File: src/rtl/wave_capture_pkg.sv
// Shared definitions for the ping-pong waveform capture block: FSM encodings
// and the signed-to-offset-binary sample conversion.
package wave_capture_pkg;

    typedef enum logic [1:0] {
        ST_WAIT   = 2'b00,
        ST_ARMED  = 2'b01,
        ST_ACTIVE = 2'b10
    } state_t;

    // Keeps the top out_w bits of a sample_w-bit two's-complement value and
    // flips the MSB, which equals adding 2**(out_w-1) modulo 2**out_w.
    function automatic logic [31:0] offset_binary(input logic [63:0] s,
                                                  input int sample_w,
                                                  input int out_w);
        logic [63:0] top;
        top = s >> (sample_w - out_w);
        return top[31:0] ^ (32'h1 << (out_w - 1));
    endfunction

endpackage

File: src/rtl/dffr.sv
// Resettable D flop bank, synchronous active-high reset.
module dffr #(
    parameter int WIDTH = 1
) (
    input  logic             clk,
    input  logic             r,
    input  logic [WIDTH-1:0] d,
    output logic [WIDTH-1:0] q
);

    // NOTE: sequential state uses non-blocking assignment so every flop samples
    // pre-edge values regardless of process evaluation order.
    always_ff @(posedge clk) begin
        if (r) q <= '0;
        else   q <= d;
    end

endmodule

File: src/rtl/dffre.sv
// Resettable D flop bank with load enable, synchronous active-high reset.
module dffre #(
    parameter int WIDTH = 1
) (
    input  logic             clk,
    input  logic             r,
    input  logic             en,
    input  logic [WIDTH-1:0] d,
    output logic [WIDTH-1:0] q
);

    always_ff @(posedge clk) begin
        if (r)       q <= '0;
        else if (en) q <= d;
    end

endmodule

File: src/rtl/wave_trigger_detect.sv
// Level/slope trigger with auto-trigger timeout. Trigger settings are shadowed
// on arm so mid-capture input changes cannot disturb the current capture.
module wave_trigger_detect
    import wave_capture_pkg::*;
#(
    parameter int SAMPLE_W  = 16,
    parameter int TIMEOUT_W = 16
) (
    input  logic                 clk,
    input  logic                 reset,
    input  logic                 arm,
    input  logic                 strobe,
    input  logic [SAMPLE_W-1:0]  sample,
    input  logic [SAMPLE_W-1:0]  trig_level,
    input  logic                 trig_falling,
    input  logic                 auto_en,
    input  logic [TIMEOUT_W-1:0] auto_timeout,
    output logic                 trigger,
    output logic                 forced
);

    logic [SAMPLE_W-1:0]  level_q;
    logic                 falling_q;
    logic                 auto_en_q;
    logic [TIMEOUT_W-1:0] timeout_q;
    logic [TIMEOUT_W-1:0] tcnt;
    logic [TIMEOUT_W-1:0] tcnt_d;
    logic                 prev_above;
    logic                 prev_valid;
    logic                 prev_valid_d;
    logic                 above;
    logic                 edge_hit;
    logic                 timeout_hit;

    dffre #(.WIDTH(SAMPLE_W))  u_level   (.clk(clk), .r(reset), .en(arm), .d(trig_level),   .q(level_q));
    dffre #(.WIDTH(1))         u_falling (.clk(clk), .r(reset), .en(arm), .d(trig_falling), .q(falling_q));
    dffre #(.WIDTH(1))         u_auto_en (.clk(clk), .r(reset), .en(arm), .d(auto_en),      .q(auto_en_q));
    dffre #(.WIDTH(TIMEOUT_W)) u_timeout (.clk(clk), .r(reset), .en(arm), .d(auto_timeout), .q(timeout_q));

    assign above = $signed(sample) >= $signed(level_q);

    // The first strobe after arming only seeds prev_above; it can never be an edge.
    assign prev_valid_d = arm ? 1'b0 : (strobe ? 1'b1 : prev_valid);
    assign tcnt_d       = arm ? '0 : (strobe ? tcnt + TIMEOUT_W'(1) : tcnt);

    dffr  #(.WIDTH(1))         u_prev_valid (.clk(clk), .r(reset), .d(prev_valid_d), .q(prev_valid));
    dffre #(.WIDTH(1))         u_prev_above (.clk(clk), .r(reset), .en(strobe), .d(above), .q(prev_above));
    dffr  #(.WIDTH(TIMEOUT_W)) u_tcnt       (.clk(clk), .r(reset), .d(tcnt_d), .q(tcnt));

    assign edge_hit    = prev_valid & (falling_q ? (prev_above & ~above) : (~prev_above & above));
    assign timeout_hit = auto_en_q & (timeout_q != '0) & (tcnt == timeout_q - TIMEOUT_W'(1));

    assign trigger = strobe & (edge_hit | timeout_hit);
    assign forced  = strobe & timeout_hit & ~edge_hit;

endmodule

File: src/rtl/wave_capture_trig.sv
// Ping-pong waveform capture: writes DEPTH post-trigger samples into the half
// of the display RAM not currently owned by the display.
module wave_capture_trig
    import wave_capture_pkg::*;
#(
    parameter int SAMPLE_W   = 16,
    parameter int OUT_W      = 8,
    parameter int DEPTH_LOG2 = 8,
    parameter int TIMEOUT_W  = 16
) (
    input  logic                  clk,
    input  logic                  reset,
    input  logic                  new_sample_ready,
    input  logic [SAMPLE_W-1:0]   new_sample_in,
    input  logic                  wave_display_idle,
    input  logic [SAMPLE_W-1:0]   trig_level,
    input  logic                  trig_falling,
    input  logic                  auto_en,
    input  logic [TIMEOUT_W-1:0]  auto_timeout,
    output logic [DEPTH_LOG2:0]   write_address,
    output logic                  write_enable,
    output logic [OUT_W-1:0]      write_sample,
    output logic                  read_index,
    output logic                  capture_done,
    output logic                  auto_triggered
);

    state_t                state;
    state_t                state_next;
    logic [1:0]            state_q;
    logic [DEPTH_LOG2-1:0] count;
    logic [DEPTH_LOG2-1:0] count_next;
    logic                  arm;
    logic                  strobe_armed;
    logic                  last_write;
    logic                  trigger;
    logic                  forced;

    assign state        = state_t'(state_q);
    assign arm          = (state == ST_WAIT) & wave_display_idle;
    assign strobe_armed = new_sample_ready & (state == ST_ARMED);
    assign last_write   = new_sample_ready & (state == ST_ACTIVE) & (&count);

    wave_trigger_detect #(
        .SAMPLE_W (SAMPLE_W),
        .TIMEOUT_W(TIMEOUT_W)
    ) u_detect (
        .clk         (clk),
        .reset       (reset),
        .arm         (arm),
        .strobe      (strobe_armed),
        .sample      (new_sample_in),
        .trig_level  (trig_level),
        .trig_falling(trig_falling),
        .auto_en     (auto_en),
        .auto_timeout(auto_timeout),
        .trigger     (trigger),
        .forced      (forced)
    );

    // NOTE: every output of this block gets a default first so no path leaves
    // a variable unassigned and infers a latch.
    always_comb begin
        state_next = state;
        count_next = count;
        case (state)
            ST_WAIT: begin
                if (wave_display_idle) begin
                    state_next = ST_ARMED;
                    count_next = '0;
                end
            end
            ST_ARMED: begin
                if (trigger) begin
                    state_next = ST_ACTIVE;
                    count_next = DEPTH_LOG2'(1);
                end
            end
            ST_ACTIVE: begin
                if (new_sample_ready) begin
                    count_next = count + DEPTH_LOG2'(1);
                    if (&count) state_next = ST_WAIT;
                end
            end
            default: begin
                state_next = ST_WAIT;
                count_next = '0;
            end
        endcase
    end

    dffr  #(.WIDTH(2))          u_state  (.clk(clk), .r(reset), .d(state_next), .q(state_q));
    dffr  #(.WIDTH(DEPTH_LOG2)) u_count  (.clk(clk), .r(reset), .d(count_next), .q(count));
    dffr  #(.WIDTH(1))          u_ridx   (.clk(clk), .r(reset), .d(read_index ^ arm), .q(read_index));
    dffr  #(.WIDTH(1))          u_done   (.clk(clk), .r(reset), .d(last_write), .q(capture_done));
    dffre #(.WIDTH(1))          u_autotr (.clk(clk), .r(reset), .en(trigger), .d(forced), .q(auto_triggered));

    // Count is zero throughout ARMED, so the triggering sample lands at offset 0.
    assign write_enable  = new_sample_ready & ((state == ST_ACTIVE) | trigger);
    assign write_address = {~read_index, count};
    assign write_sample  = write_enable ? OUT_W'(offset_binary(64'(new_sample_in), SAMPLE_W, OUT_W))
                                        : '1;

endmodule

File: config.mk
export PLATFORM = ihp-sg13g2
export DESIGN_NAME = wave_capture_trig
export DESIGN_NICKNAME = d
export VERILOG_FILES = /design/src/rtl/wave_capture_pkg.sv /design/src/rtl/dffr.sv /design/src/rtl/dffre.sv /design/src/rtl/wave_trigger_detect.sv /design/src/rtl/wave_capture_trig.sv
export SDC_FILE = /design/constraint.sdc
export NUM_CORES = 1
export LEC_CHECK = 0
export ABC_CLOCK_PERIOD_IN_PS = 4700
export BUFFER_PORTS_ARGS = -buffer_cell sg13g2_buf_4
export CAP_MARGIN = 20
export CORE_MARGIN = 25
export CORE_UTILIZATION = 45
export CTS_BUF_LIST = sg13g2_buf_16
export CTS_CLUSTER_DIAMETER = 30
export CTS_CLUSTER_SIZE = 7
export DETAILED_ROUTE_END_ITERATION = 10
export PLACE_DENSITY = 0.67
export SKIP_LAST_GASP = 1
export SYNTH_ARGS = -nofsm -noshare
export SYNTH_HDL_FRONTEND = slang
export SYNTH_SLANG_ARGS = --single-unit
File: constraint.sdc
create_clock -name clk -period 4.7 [get_ports clk]
set_input_delay 0.94 -clock clk [delete_from_list [all_inputs] [get_ports clk]]
set_output_delay 0.94 -clock clk [all_outputs]
set_load 0.005 [all_outputs]
==> results by stage, run 1 <==
Route:
- The number of iterations in the first detailed-routing pass is 4.
- The total wire length is 15.0 mm.
- In this run the remaining antenna-violating nets after routing total 0.
- After detailed routing, the average wire length per cell comes to 22.6 µm.
- For this block, the initial DRC count from the detailed router was 176.
- The number of vias per cell is 5.54.
- The via count of the routed design is 3,673.
- After detailed routing, the number of remaining DRC violations is 0.

Critical path:
- The worst-path cell with the longest stage delay is and4_2.
- The path type of the worst setup path is primary input to output port.
- The critical path's top delay family is simple AND/OR/NAND/NOR gates.
- In this run the critical register-to-register path is launched from u_detect.u_timeout.q[0].
- Data arrives at the worst endpoint at 2.45 ns.
- The critical path goes through buf_4 > xor2_1 > nor4_1 > nand4_1 > nor4_1 > a221oi_1 > nand2_1 > and4_2 > buf_1 > or2_1 > buf_4.
- The sum of buffers and inverters on the critical path is 3.
- The highest cell delay on the worst timing path is 0.23 ns.
- In this run the worst path has a maximum fanout of 5.
- STA puts the critical path data required time at 3.76 ns.
- The kind of start point of the critical path is a primary input.
- Tracing the worst setup path back leads to its startpoint at new_sample_in[14].
- The worst setup path is captured at an output port.

Timing:
- The max-fanout violation count was 1.
- Static timing analysis puts the maximum clock frequency at 0.295 GHz.
- Setup repair after global routing left no endpoint under its margin.
- Counting I/O delays and the setup requirement, the final critical path takes 3.39 ns.
- Between clock sinks in the finished design, the worst skew comes to 0.0120 ns.
- The hold slack is 0.299 ns.
- The max-slew violation count is 0.
- The setup total negative slack is 0 ns.
- The number of endpoints with negative hold slack in the final report was 0.
- For the pin with the worst max-slew slack, the measured transition is 0.350 ns.
- In this run the tightest slew margin relative to its limit is 86.0%.
- The number of setup violations in the final report is 0.
- Dividing the final minimum period by the clock period gives 72.1%.

Flow run:
- Across the run, the number of max-cap violations was 0.

Global route:
- The initial antenna violation count came to 0.
- Entering global routing, the biggest net connects 17 pins.
- Global routing finished with a remaining overflow of 0.
- The first global-routing pass estimated 23.9 mm of wire.
- The number of global-route vias before repair was 3,803.
- For this run, the total global-route usage over all layers was measured as 6.64%.

Clock network:
- The number of setup buffers added after CTS is 0.
- The clock passes through at most 2 buffers.
- The number of sinks driven by the clock tree is 65.
- The H-tree was split into 4 levels.
- Once the clock tree was built, the resizer swapped 0 gates to a different size.
- TritonCTS built the clock tree.
- The master cell of the clock root buffer is buf_16.
- The later pin in the worst-skew pair is clocked with a latency of 0.22 ns.
- After clock tree synthesis, the flow added hold-fix buffers numbering 0.
- The number of clock buffers inserted by TritonCTS is 17.
- After clock tree synthesis, the clock-pin slew on the worst setup and hold paths is 0.02 ns.

Synth:
- The most used flip-flop cell after synthesis is dfrbpq_1.
- The area of the mapped netlist is 7320 µm².
- The number of distinct library cells after synthesis is 35.
- The number of flip-flops and latches in the synthesized netlist is 65.
- The sequential cell area fraction in the yosys report is 43.5%.
- The gate count of the mapped netlist is 501.
- The mean post-synth cell area is 14.6 µm².
- For this run, the number of Yosys warnings is 1.

Pwr:
- The power per cell area is 176 nW/µm².
- VDD sags by at most 2860 µV.
- The analysis attributes to cell leakage a power of 448 nW.

Cells and area:
- For this run, the post-layout net count is 704.
- The number of antenna repair diodes is 0.
- Measured on the finished design, the core utilization comes to 60.7%.
- The filler cells instantiated in the layout total 837.
- From synthesis to final layout, the design area changed by 31.1%.
- The total area of multi-input combinational cells is 3720 µm².
- The area taken by flip-flops and latches is 3180 µm².
- The ratio of cells with drive above 1 in the final layout is 14.9%.

Die:
- 75 I/O pins were placed.
- The die footprint is 31,500 µm².
- The initial utilization of the core area, before any placement, comes to 46.3%.
- Measured along the x axis, the die boundary spans 178 µm.
- The row count is 33.
- The die extent in y is 178 µm.
- The number of well taps is 0.
- The area inside the core boundary is 15,800 µm².

Status:
- The run finished, with violations left.
- The checks that failed: max-fanout violations.

Placement:
- After legalization and detailed placement, the total HPWL measured 12.0 mm.
- Routability-driven placement finished with a final weighted congestion of 0.529.
- During placement, the flow inserted port buffers numbering 74.

Hold path:
- The worst hold path begins at u_detect.u_level.q[0].
- The path class of the tightest hold or removal check is register to register.
[tightest hold or removal path, delay by kind of cell, from the launching register on]
kind	cells	cell delay, ns
AOI/OAI and AO/OA	1	0.05
and+or+nand+nor	1	0.04
DFF	1	0.17
[final timing paths]
kind	endpoint	slack [ns]	cells after the start
min reg2reg	u_detect.u_level.q[0]	0.30	2
max	write_sample[6]	1.31	11
max reg2reg	u_count.q[0]	2.89	8
min	u_detect.u_level.q[0]	0.30	2
[cell type report]
type                       count  area share (%)
clock buffer                  17            8.03
sequential                    65            33.2
multi-input combinational    381            38.7
clock inverter                15           0.851
timing repair buffer         100            13.2
inverter                      20            1.13
tie                           65            4.91
[synth_stat cells, types with 3 or more instances]
| cell | n | area share (%) |
|---|---|---|
| nor4_2 | 3 | 0.89 |
| nor2b_1 | 20 | 2.5 |
| and2_1 | 11 | 1.4 |
| nand3b_1 | 14 | 2.4 |
| nor3_1 | 14 | 1.7 |
| mux2_1 | 6 | 1.5 |
| or4_1 | 8 | 1.6 |
| nand4_1 | 8 | 1.2 |
| buf_4 | 5 | 0.99 |
| a21oi_1 | 58 | 7.2 |
| or2_1 | 10 | 1.2 |
| dfrbpq_1 | 65 | 43 |
| inv_1 | 20 | 1.5 |
| and4_1 | 5 | 0.99 |
| buf_1 | 26 | 2.6 |
| nand2b_1 | 17 | 2.1 |
| xor2_1 | 12 | 2.4 |
| nand3_1 | 11 | 1.4 |
| a221oi_1 | 6 | 1.2 |
| nor2_1 | 35 | 3.5 |
| xnor2_1 | 18 | 3.6 |
| o21ai_1 | 23 | 2.9 |
| nor4_1 | 9 | 1.3 |
| nand2_1 | 85 | 8.4 |
[logic make-up (layout without fill, tap and decap cells)]
group                  count (synthesis)  count (layout)  synth area share, %
buffers and inverters                 54             152                 5.63
other                                  1              65               0.0991
flip-flops                            65              65                 43.5
XOR/XNOR                              30              30                 5.95
AO/OA/AOI/OAI                         88              88                 11.4
AND/OR/NAND/NOR                      256             256                 31.7
multiplexers                           7               7                 1.76
[cells in the final DEF, fill, tap and decap left out, types with 9 or more instances in the layout]
| cell | count |
|---|---|
| a21oi_1 | 58 |
| and2_1 | 11 |
| buf_1 | 26 |
| buf_16 | 17 |
| buf_4 | 74 |
| dfrbpq_1 | 65 |
| inv_1 | 35 |
| nand2_1 | 85 |
| nand2b_1 | 17 |
| nand3_1 | 11 |
| nand3b_1 | 14 |
| nor2_1 | 35 |
| nor2b_1 | 20 |
| nor3_1 | 14 |
| nor4_1 | 9 |
| o21ai_1 | 23 |
| or2_1 | 10 |
| tiehi | 65 |
| xnor2_1 | 18 |
| xor2_1 | 12 |
[flip-flops by register name (all words and copies together) (netlist names)]
signal and cells:
u_state.q 2, u_count.q 8, u_detect.u_falling.q 1, u_detect.u_timeout.q 16, u_detect.u_prev_above.q 1, u_detect.u_prev_valid.q 1
u_detect.u_auto_en.q 1, u_done.q 1, u_detect.u_tcnt.q 16, u_detect.u_level.q 16, u_ridx.q 1, u_autotr.q 1
[per-stage QoR]
| step | std cells | area (µm²) | setup WS (ns) | total power, W |
|---|---|---|---|---|
| 2_1_floorplan | 565 | 7790 | 1.74 | 0.000894 |
| 3_3_place_gp | 631 | 8750 | 1.38 | 0.000945 |
| 3_5_place_dp | 631 | 8750 | 1.30 | 0.000948 |
| 4_1_cts | 663 | 9600 | 1.29 | 0.00170 |
| 5_1_grt | 663 | 9600 | 1.15 | 0.00174 |
| 6_report | 663 | 9600 | 1.31 | 0.00169 |
[power by group]
group | total (W) | switching (W) | internal [W]
sequential | 0.000795 | 0.0000159 | 0.000779
combinational | 0.000149 | 0.0000764 | 0.0000725
clock | 0.000743 | 0.000212 | 0.000530
[metal layers]
metal | vias up | global-route usage, % | routed length, µm
Metal5 | - | 0 | 0
Metal4 | 0 | 0.0429 | 377
Metal3 | 66 | 10.0 | 6200
Metal2 | 1613 | 17.3 | 8390
Metal1 | 1994 | - | -
No activity file was read; power rests on OpenSTA's default activity.
==> run 2, diff against run 1 <==
ABC_AREA = 1   (was unset)
ABC_CLOCK_PERIOD_IN_PS = 3300   (was 4700)
PLACE_DENSITY = 0.68   (was 0.67)
clock period = 3.3 ns   (was 4.7 ns; I/O delays follow)
==> results by stage, run 2 <==
Die:
- The row count is 31.
- The I/O pin count is 75.
- The die covers 29,400 µm².
- The area inside the core boundary is 14,100 µm².
- The initial core utilization is 46.9%.
- The number of well taps is 0.
- The floorplan step set the die width to 171 µm.
- The die extent in y is 171 µm.

Global route:
- The first global-routing pass estimated 21.4 mm of wire.
- The number of global-route vias before repair is 3,535.
- Global routing consumed, over all layers together, 6.45% of the routing resources.
- The total global routing overflow is 0.
- The initial antenna violation count is 0.
- Entering global routing, the biggest net connects 17 pins.

Status:
- The checks that failed: max-fanout violations.
- The flow ran to the end, but the final reports show violations.

Clock network:
- The clock-pin transition on the worst setup and hold timing paths is 0.02 ns.
- The maximum count of clock buffers along a single path is 2.
- Clock tree synthesis found a total of 65 sinks.
- The number of clock buffers inserted by TritonCTS is 17.
- TritonCTS built the clock tree.
- The H-tree was split into 4 levels.
- The clock latency of the later-clocked register in the worst-skew pair is 0.21 ns.
- Clock tree synthesis selected as its root buffer the cell buf_16.
- Hold repair after CTS inserted 0 buffers.

Critical path:
- The category of the worst setup path capture point is an output port.
- The required time of the critical path is 2.64 ns.
- STA classifies the critical path startpoint as a primary input.
- The setup path with the least slack is of type primary input to output port.
- Of all nets on the critical path, the largest fanout is 4.
- STA puts the critical path data arrival time at 2.29 ns.

Timing:
- The worst path uses 89.4% of the clock period.
- The setup clock skew after layout is 0.00646 ns.
- Summed over all failing endpoints, the final setup total negative slack is 0 ns.
- The max-slew violation count is 0.
- Measured against its own limit, the worst slew margin works out to 91.9%.
- The minimum clock period after layout is 2.95 ns.
- The number of endpoints with negative hold slack in the final report is 0.
- Setup violations remaining at the end of the flow were counted as 0.
- The max-fanout violation count is 1.
- Timing would allow up to 0.339 GHz.
- At the pin with the least slew margin, the transition time is 0.203 ns.
- Setup repair after global routing left no endpoint under its margin.

Pwr:
- For this design the ratio of total power to cell area is 262 nW/µm².
- The design draws 0.00237 W.
- The highest ir drop seen on vdd is 3080 µV.
- In this run, the combinational gates consume 8.2% of the power.
- The analysis attributes to net switching a power of 0.000419 W.
- Net switching is 17.6% of the power.
- The analysis attributes to cell leakage a power of 368 nW.
- Per report_power, the clock group accounts for 44.3% of the total.
- The share of total power in sequential cells is 47.5%.
- Internal power comes to 0.00196 W.

Cells and area:
- Fill cells in the final layout number 768.
- The number of antenna repair diodes is 0.
- The finished layout holds 662 standard cells, fillers aside.
- The utilization after layout is 64.3%.
- The number of nets in the finished design is 703.
- The post-route netlist has 17.4% of its cells at a drive strength greater than 1.
- From synthesis to final layout, the design area changed by 36.9%.
- The top cell types in the final layout, fill and taps aside, are inv_1, nand2_1, buf_4, dfrbpq_1, tiehi.
- The most common library cell in the layout ignoring fill and taps is inv_1.
- The finished cells cover 9070 µm².
- The largest registers in the layout are u_detect.u_level.q: 16 flops, u_detect.u_tcnt.q: 16 flops, u_detect.u_timeout.q: 16 flops.

Synth:
- By count the netlist is led by nand2_1, inv_1, dfrbpq_1, a21oi_1, nor2_1.
- Yosys instantiated no cell more often than nand2_1.
- The portion of synthesized cell area occupied by the leading cell type is 48.0%.
- The synthesized netlist occupies a cell area of 6630 µm².
- The largest area contributor in the synthesized netlist is dfrbpq_1.
- In the post-synthesis netlist, the biggest area contributors are dfrbpq_1, nand2_1, a21oi_1, inv_1, o21ai_1.
- For this run, the number of Yosys warnings is 1.
- The number of flip-flops and latches in the synthesized netlist is 65.
- The cell count after synthesis came out at 480.
- The number of distinct library cells after synthesis is 28.
- After synthesis, the mean cell area works out to 13.8 µm².
- The most used flip-flop cell after synthesis is dfrbpq_1.
- Sequential elements use 48.0% of the synthesized area.

Route:
- The detailed router finished its first iteration with 121 violations.
- The number of nets with antenna violations after detailed routing is 0.
- Before antenna repair, the detailed router went through 4 iterations.
- For this run, design rule violations remaining after detail routing come to 0.
- The number of vias per cell is 5.05.
- The per-cell routed wire length is 19.8 µm.
- The via count of the routed design is 3,346.
- Wires add up to 13.1 mm.

Placement:
- The instance area at placement is 8170 µm².
- After legalization and detailed placement, the total HPWL measured 10.7 mm.
- Input and output buffers added on the ports amount to 74.
- The cell count after placement is 624.
- Routability-driven placement finished with a final weighted congestion of 0.542.

Flow run:
- Max-cap violations in this run came to 0.

Hold path:
- The path category of the worst min-delay check is register to register.
run 2: repair_timing:
item / CTS / global route
endpoints found under the setup margin: 0 / 9
setup buffers: 0 / 6
resized for setup: 0 / 1
run 2: cell families after synthesis:
family / after synthesis / synth area share, %
AND/OR/NAND/NOR: 207 / 25.7
other: 1 / 0.110
flip-flops: 65 / 48.0
AO/OA/AOI/OAI: 100 / 14.1
XOR/XNOR: 15 / 3.29
buffers and inverters: 92 / 8.82
run 2: power by group through the flow:
stage	sequential (W)	combinational [W]	clock [W]
4_1_cts	0.00113	0.000191	0.00107
2_1_floorplan	0.00113	0.000121	0
3_5_place_dp	0.00114	0.000190	0
6_report	0.00113	0.000195	0.00105
3_3_place_gp	0.00114	0.000187	0
5_1_grt	0.00113	0.000222	0.00110
run 2: path summary, 6_finish.rpt:
kind / startpoint / endpoint / cells after the start / slack, ns
max: new_sample_ready / write_sample[0] / 19 / 0.35
min: u_detect.u_level.q[0] / u_detect.u_level.q[0] / 2 / 0.29
max reg2reg: u_detect.u_timeout.q[1] / u_count.q[5] / 18 / 1.05
min reg2reg: u_detect.u_level.q[0] / u_detect.u_level.q[0] / 2 / 0.29
run 2: metrics by stage:
stage | hold WS, ns | setup slack, ns
floorplan | 0.266 | 0.743
global placement | 0.277 | 0.265
detailed placement | 0.287 | 0.208
CTS | 0.294 | 0.157
global route | 0.303 | 0.0523
finish | 0.290 | 0.350
run 2: area by class of cell:
class	count	area [µm²]	share of cell area [%]
clock buffers	17	771	8.50
clock inverters	15	81.6	0.900
inverters	75	421	4.64
multi-input cells	322	2850	31.4
flip-flops and latches	65	3180	35.1
tie cells	65	472	5.20
repair buffers	103	1290	14.2
run 2: critical path, stage by stage:
cell and delay, ns:
buf_4 0.07, nand3_1 0.19, nor2_1 0.10, o21ai_1 0.06, nor2b_1 0.06, nand2_1 0.05, nor2_1 0.06, nand3_1 0.08
nor3_1 0.12, nand3_1 0.10, nor2_1 0.07, nand2_1 0.06, nor2_1 0.08, nand2_2 0.08, and2_1 0.10, o21ai_1 0.07
buf_2 0.14, nand2b_1 0.07, buf_4 0.08
run 2: routing by layer:
metal	wire [µm]	track usage [%]	share of wire (%)
Metal4	202	0	1.5
Metal2	7130	15.9	54
Metal3	5770	10.5	44
Metal5	0	0	0
==> run 3, diff against run 2 <==
CTS_BUF_LIST = sg13g2_buf_8   (was sg13g2_buf_16)
==> results by stage, run 3 (synthesis results as in run 2) <==
Clock network:
- For the worst-skew pair, the clock arrives at the later sink with an insertion delay of 0.23 ns.
- TritonCTS built the clock tree.
- The clock passes through at most 2 buffers.
- The hold buffer count at cts is 0.
- Clock tree synthesis selected as its root buffer the cell buf_8.
- The clock tree synthesis step divided the H-tree into 4 levels.
- Clock-pin slew was measured on the worst setup and hold paths at 0.03 ns.
- The number of clock buffers inserted by TritonCTS is 17.
- The number of sinks driven by the clock tree is 65.

Route:
- For this block, the initial DRC count from the detailed router was 135.
- Once detail routing completed, the nets flagged for antenna violations numbered 0.
- The total wire length is 13.0 mm.
- The number of vias per cell is 5.02.
- The first detailed-routing pass ran for 4 iterations.
- The routed layout has 3,324 vias.
- After detailed routing, the number of remaining DRC violations is 0.
- After detailed routing, the average wire length per cell comes to 19.6 µm.

Placement:
- The HPWL after detailed placement is 10.7 mm.
- The cell count after placement is 624.
- The number of input and output port buffers inserted is 74.
- The congestion estimate from routability-driven global placement came to 0.542.
- In this run the cell area measured after placement is 8170 µm².

Flow run:
- The count of max-cap constraint violations is 0.

Die:
- The row count is 31.
- During I/O placement, the number of pins put on the boundary was 75.
- The die extent in y is 171 µm.
- The die footprint is 29,400 µm².
- The area inside the core boundary is 14,100 µm².
- The die is 171 µm wide.
- The number of well taps is 0.
- The initial core utilization is 46.9%.

Global route:
- The total global routing overflow is 0.
- The initial antenna violation count is 0.
- The overall fraction of global-route tracks in use is 6.40%.
- Entering global routing, the biggest net connects 17 pins.
- The first global-routing pass estimated 21.2 mm of wire.
- The number of global-route vias before repair came to 3,525.

Critical path:
- The cell repeated most along the worst path is nor2_1.
- In this run the register-to-register setup slack is 1.05 ns.
- The depth of the critical timing path with buffers and inverters included is 19.
- The endpoint identified for the worst register-to-register timing path is u_count.q[5].
- The maximum fanout along the worst path is 4.
- Walking the worst path, the cells encountered are buf_4 > nand3_1 > nor2_1 > o21ai_1 > nor2b_1 > nand2_1 > nor2_1 > nand3_1 > nor3_1 > nand3_1 > nor2_1 > nand2_1 > nor2_1 > nand2_2 > and2_1 > o21ai_1 > buf_2 > nand2b_1 > buf_4.
- The sum of buffers and inverters on the critical path is 3.
- STA puts the critical path data required time at 2.64 ns.
- The number of cells on the worst reg-to-reg path is 19.
- The endpoint arrival time on the critical path is 2.30 ns.
- The launching point of the worst reg2reg path is u_detect.u_timeout.q[1].
- The category of the worst setup path capture point is an output port.
- On the critical path, the stage with the largest delay is an instance of nand3_1.
- The critical path's top delay family is simple AND/OR/NAND/NOR gates.
- STA classifies the critical path startpoint as a primary input.
- In this design, the stage delay of the slowest critical-path cell is 0.19 ns.
- The worst setup path is of the primary input to output port kind.

Timing:
- For the final routed database, the setup TNS stands at 0 ns.
- The minimum clock period after layout is 2.96 ns.
- The highest achievable clock rate is 0.338 GHz.
- Setup violations remaining at the end of the flow were counted as 0.
- The clock arrives with 0.00762 ns of skew.
- Setup repair after global routing left no endpoint under its margin.
- On the final layout, the worst hold slack is 0.291 ns.
- The number of endpoints with negative hold slack in the final report is 0.
- The max-fanout violation count is 1.
- The share of the clock period used by the worst path is 89.6%.
- In this run the tightest slew margin relative to its limit is 91.8%.
- For the pin with the worst max-slew slack, the measured transition is 0.206 ns.
- The max-slew violation count is 0.

Cells and area:
- The most common library cell in the layout ignoring fill and taps is inv_1.
- The post-route standard cell area excluding fillers is 8700 µm².
- The largest registers in the layout are u_detect.u_level.q: 16 flops, u_detect.u_tcnt.q: 16 flops, u_detect.u_timeout.q: 16 flops.
- The filler cells instantiated in the layout total 801.
- The number of nets in the finished design is 703.
- The repair_antennas step left the layout with diodes totalling 0.
- The post-route netlist has 17.4% of its cells at a drive strength greater than 1.
- After the flow finishes, the layout carries non-filler instances totaling 662.
- In the layout the commonest cells are inv_1, nand2_1, buf_4, dfrbpq_1, tiehi.
- The area growth from synthesis to final layout is 31.3%.

Hold path:
- The startpoint identified for the worst hold timing path is u_detect.u_level.q[0].
- The min-delay analysis places its worst path in the category register to register.
- The number of cells traversed by the worst hold path is 2.
- The worst min-delay path endpoint is u_detect.u_level.q[0].

Pwr:
- The switching fraction of total power is 18.6%.
- Per report_power, the combinational group accounts for 10.0% of the total.
- The total leakage power is 378 nW.
- The highest ir drop seen on vdd is 1990 µV.
- Of the total power, registers draw 57.8%.
- Of the total power, the clock network draws 32.2%.
- The power per cell area is 224 nW/µm².
- Internal power comes to 0.00159 W.
- The design draws 0.00195 W.
- The total net switching power is 0.000362 W.

Status:
- The run finished, with violations left.
- The checks that failed: max-fanout violations.
## run 3: changes by cell type in the layout (fill, tap and decap cells not counted)
cell,previous run,this run
buf_16,17,0
buf_8,0,17
## run 3: worst max path at each step
stage,start,to,slack (ns)
2_1_floorplan,new_sample_ready,write_sample[0],0.74
3_3_place_gp,new_sample_ready,write_sample[4],0.27
3_5_place_dp,new_sample_ready,write_sample[6],0.21
4_1_cts,u_detect.u_timeout.q[1],write_sample[6],0.14
5_1_grt,u_detect.u_timeout.q[1],write_sample[2],0.04
6_report,new_sample_ready,write_sample[0],0.34
## run 3: power by group through the flow
stage               clock network (W)  registers, W  logic [W]
finish                       0.000628       0.00113   0.000195
global route                 0.000675       0.00113   0.000221
CTS                          0.000643       0.00113   0.000191
detailed placement                  0       0.00114   0.000190
global placement                    0       0.00114   0.000187
floorplan                           0       0.00113   0.000121
## run 3: tightest hold or removal path, stage by stage, from the launching register on
cell and delay (ns):
dfrbpq_1 0.18, inv_1 0.03, a21oi_1 0.05
## run 3: area by class of cell
type                       instances  area, µm²  area share [%]
multi-input combinational        322       2850            32.8
tie                               65        472            5.42
clock buffer                      17        401            4.61
timing repair buffer             103       1290            14.8
sequential                        65       3180            36.6
clock inverter                    15       81.6           0.938
inverter                          75        421            4.84
## run 3: through the flow
| stage | worst slack, ns | util [%] |
|---|---|---|
| floorplan | 0.743 | - |
| global placement | 0.265 | 57.9 |
| detailed placement | 0.208 | 57.9 |
| CTS | 0.136 | 61.3 |
| global route | 0.0401 | 61.7 |
| finish | 0.342 | 61.7 |
## run 3: repair_timing
| item | 4_1_cts | 5_1_grt |
|---|---|---|
| endpoints found under the setup margin | 0 | 9 |
| resized for setup | 0 | 1 |
| setup buffers | 0 | 6 |
## run 3: per-layer routing
layer	global-route usage, %	routed length [µm]	vias to the layer above
Metal5	0	0	-
Metal4	0	194	0
Metal3	10.5	5760	38
Metal2	15.7	7040	1405
Metal1	-	-	1881
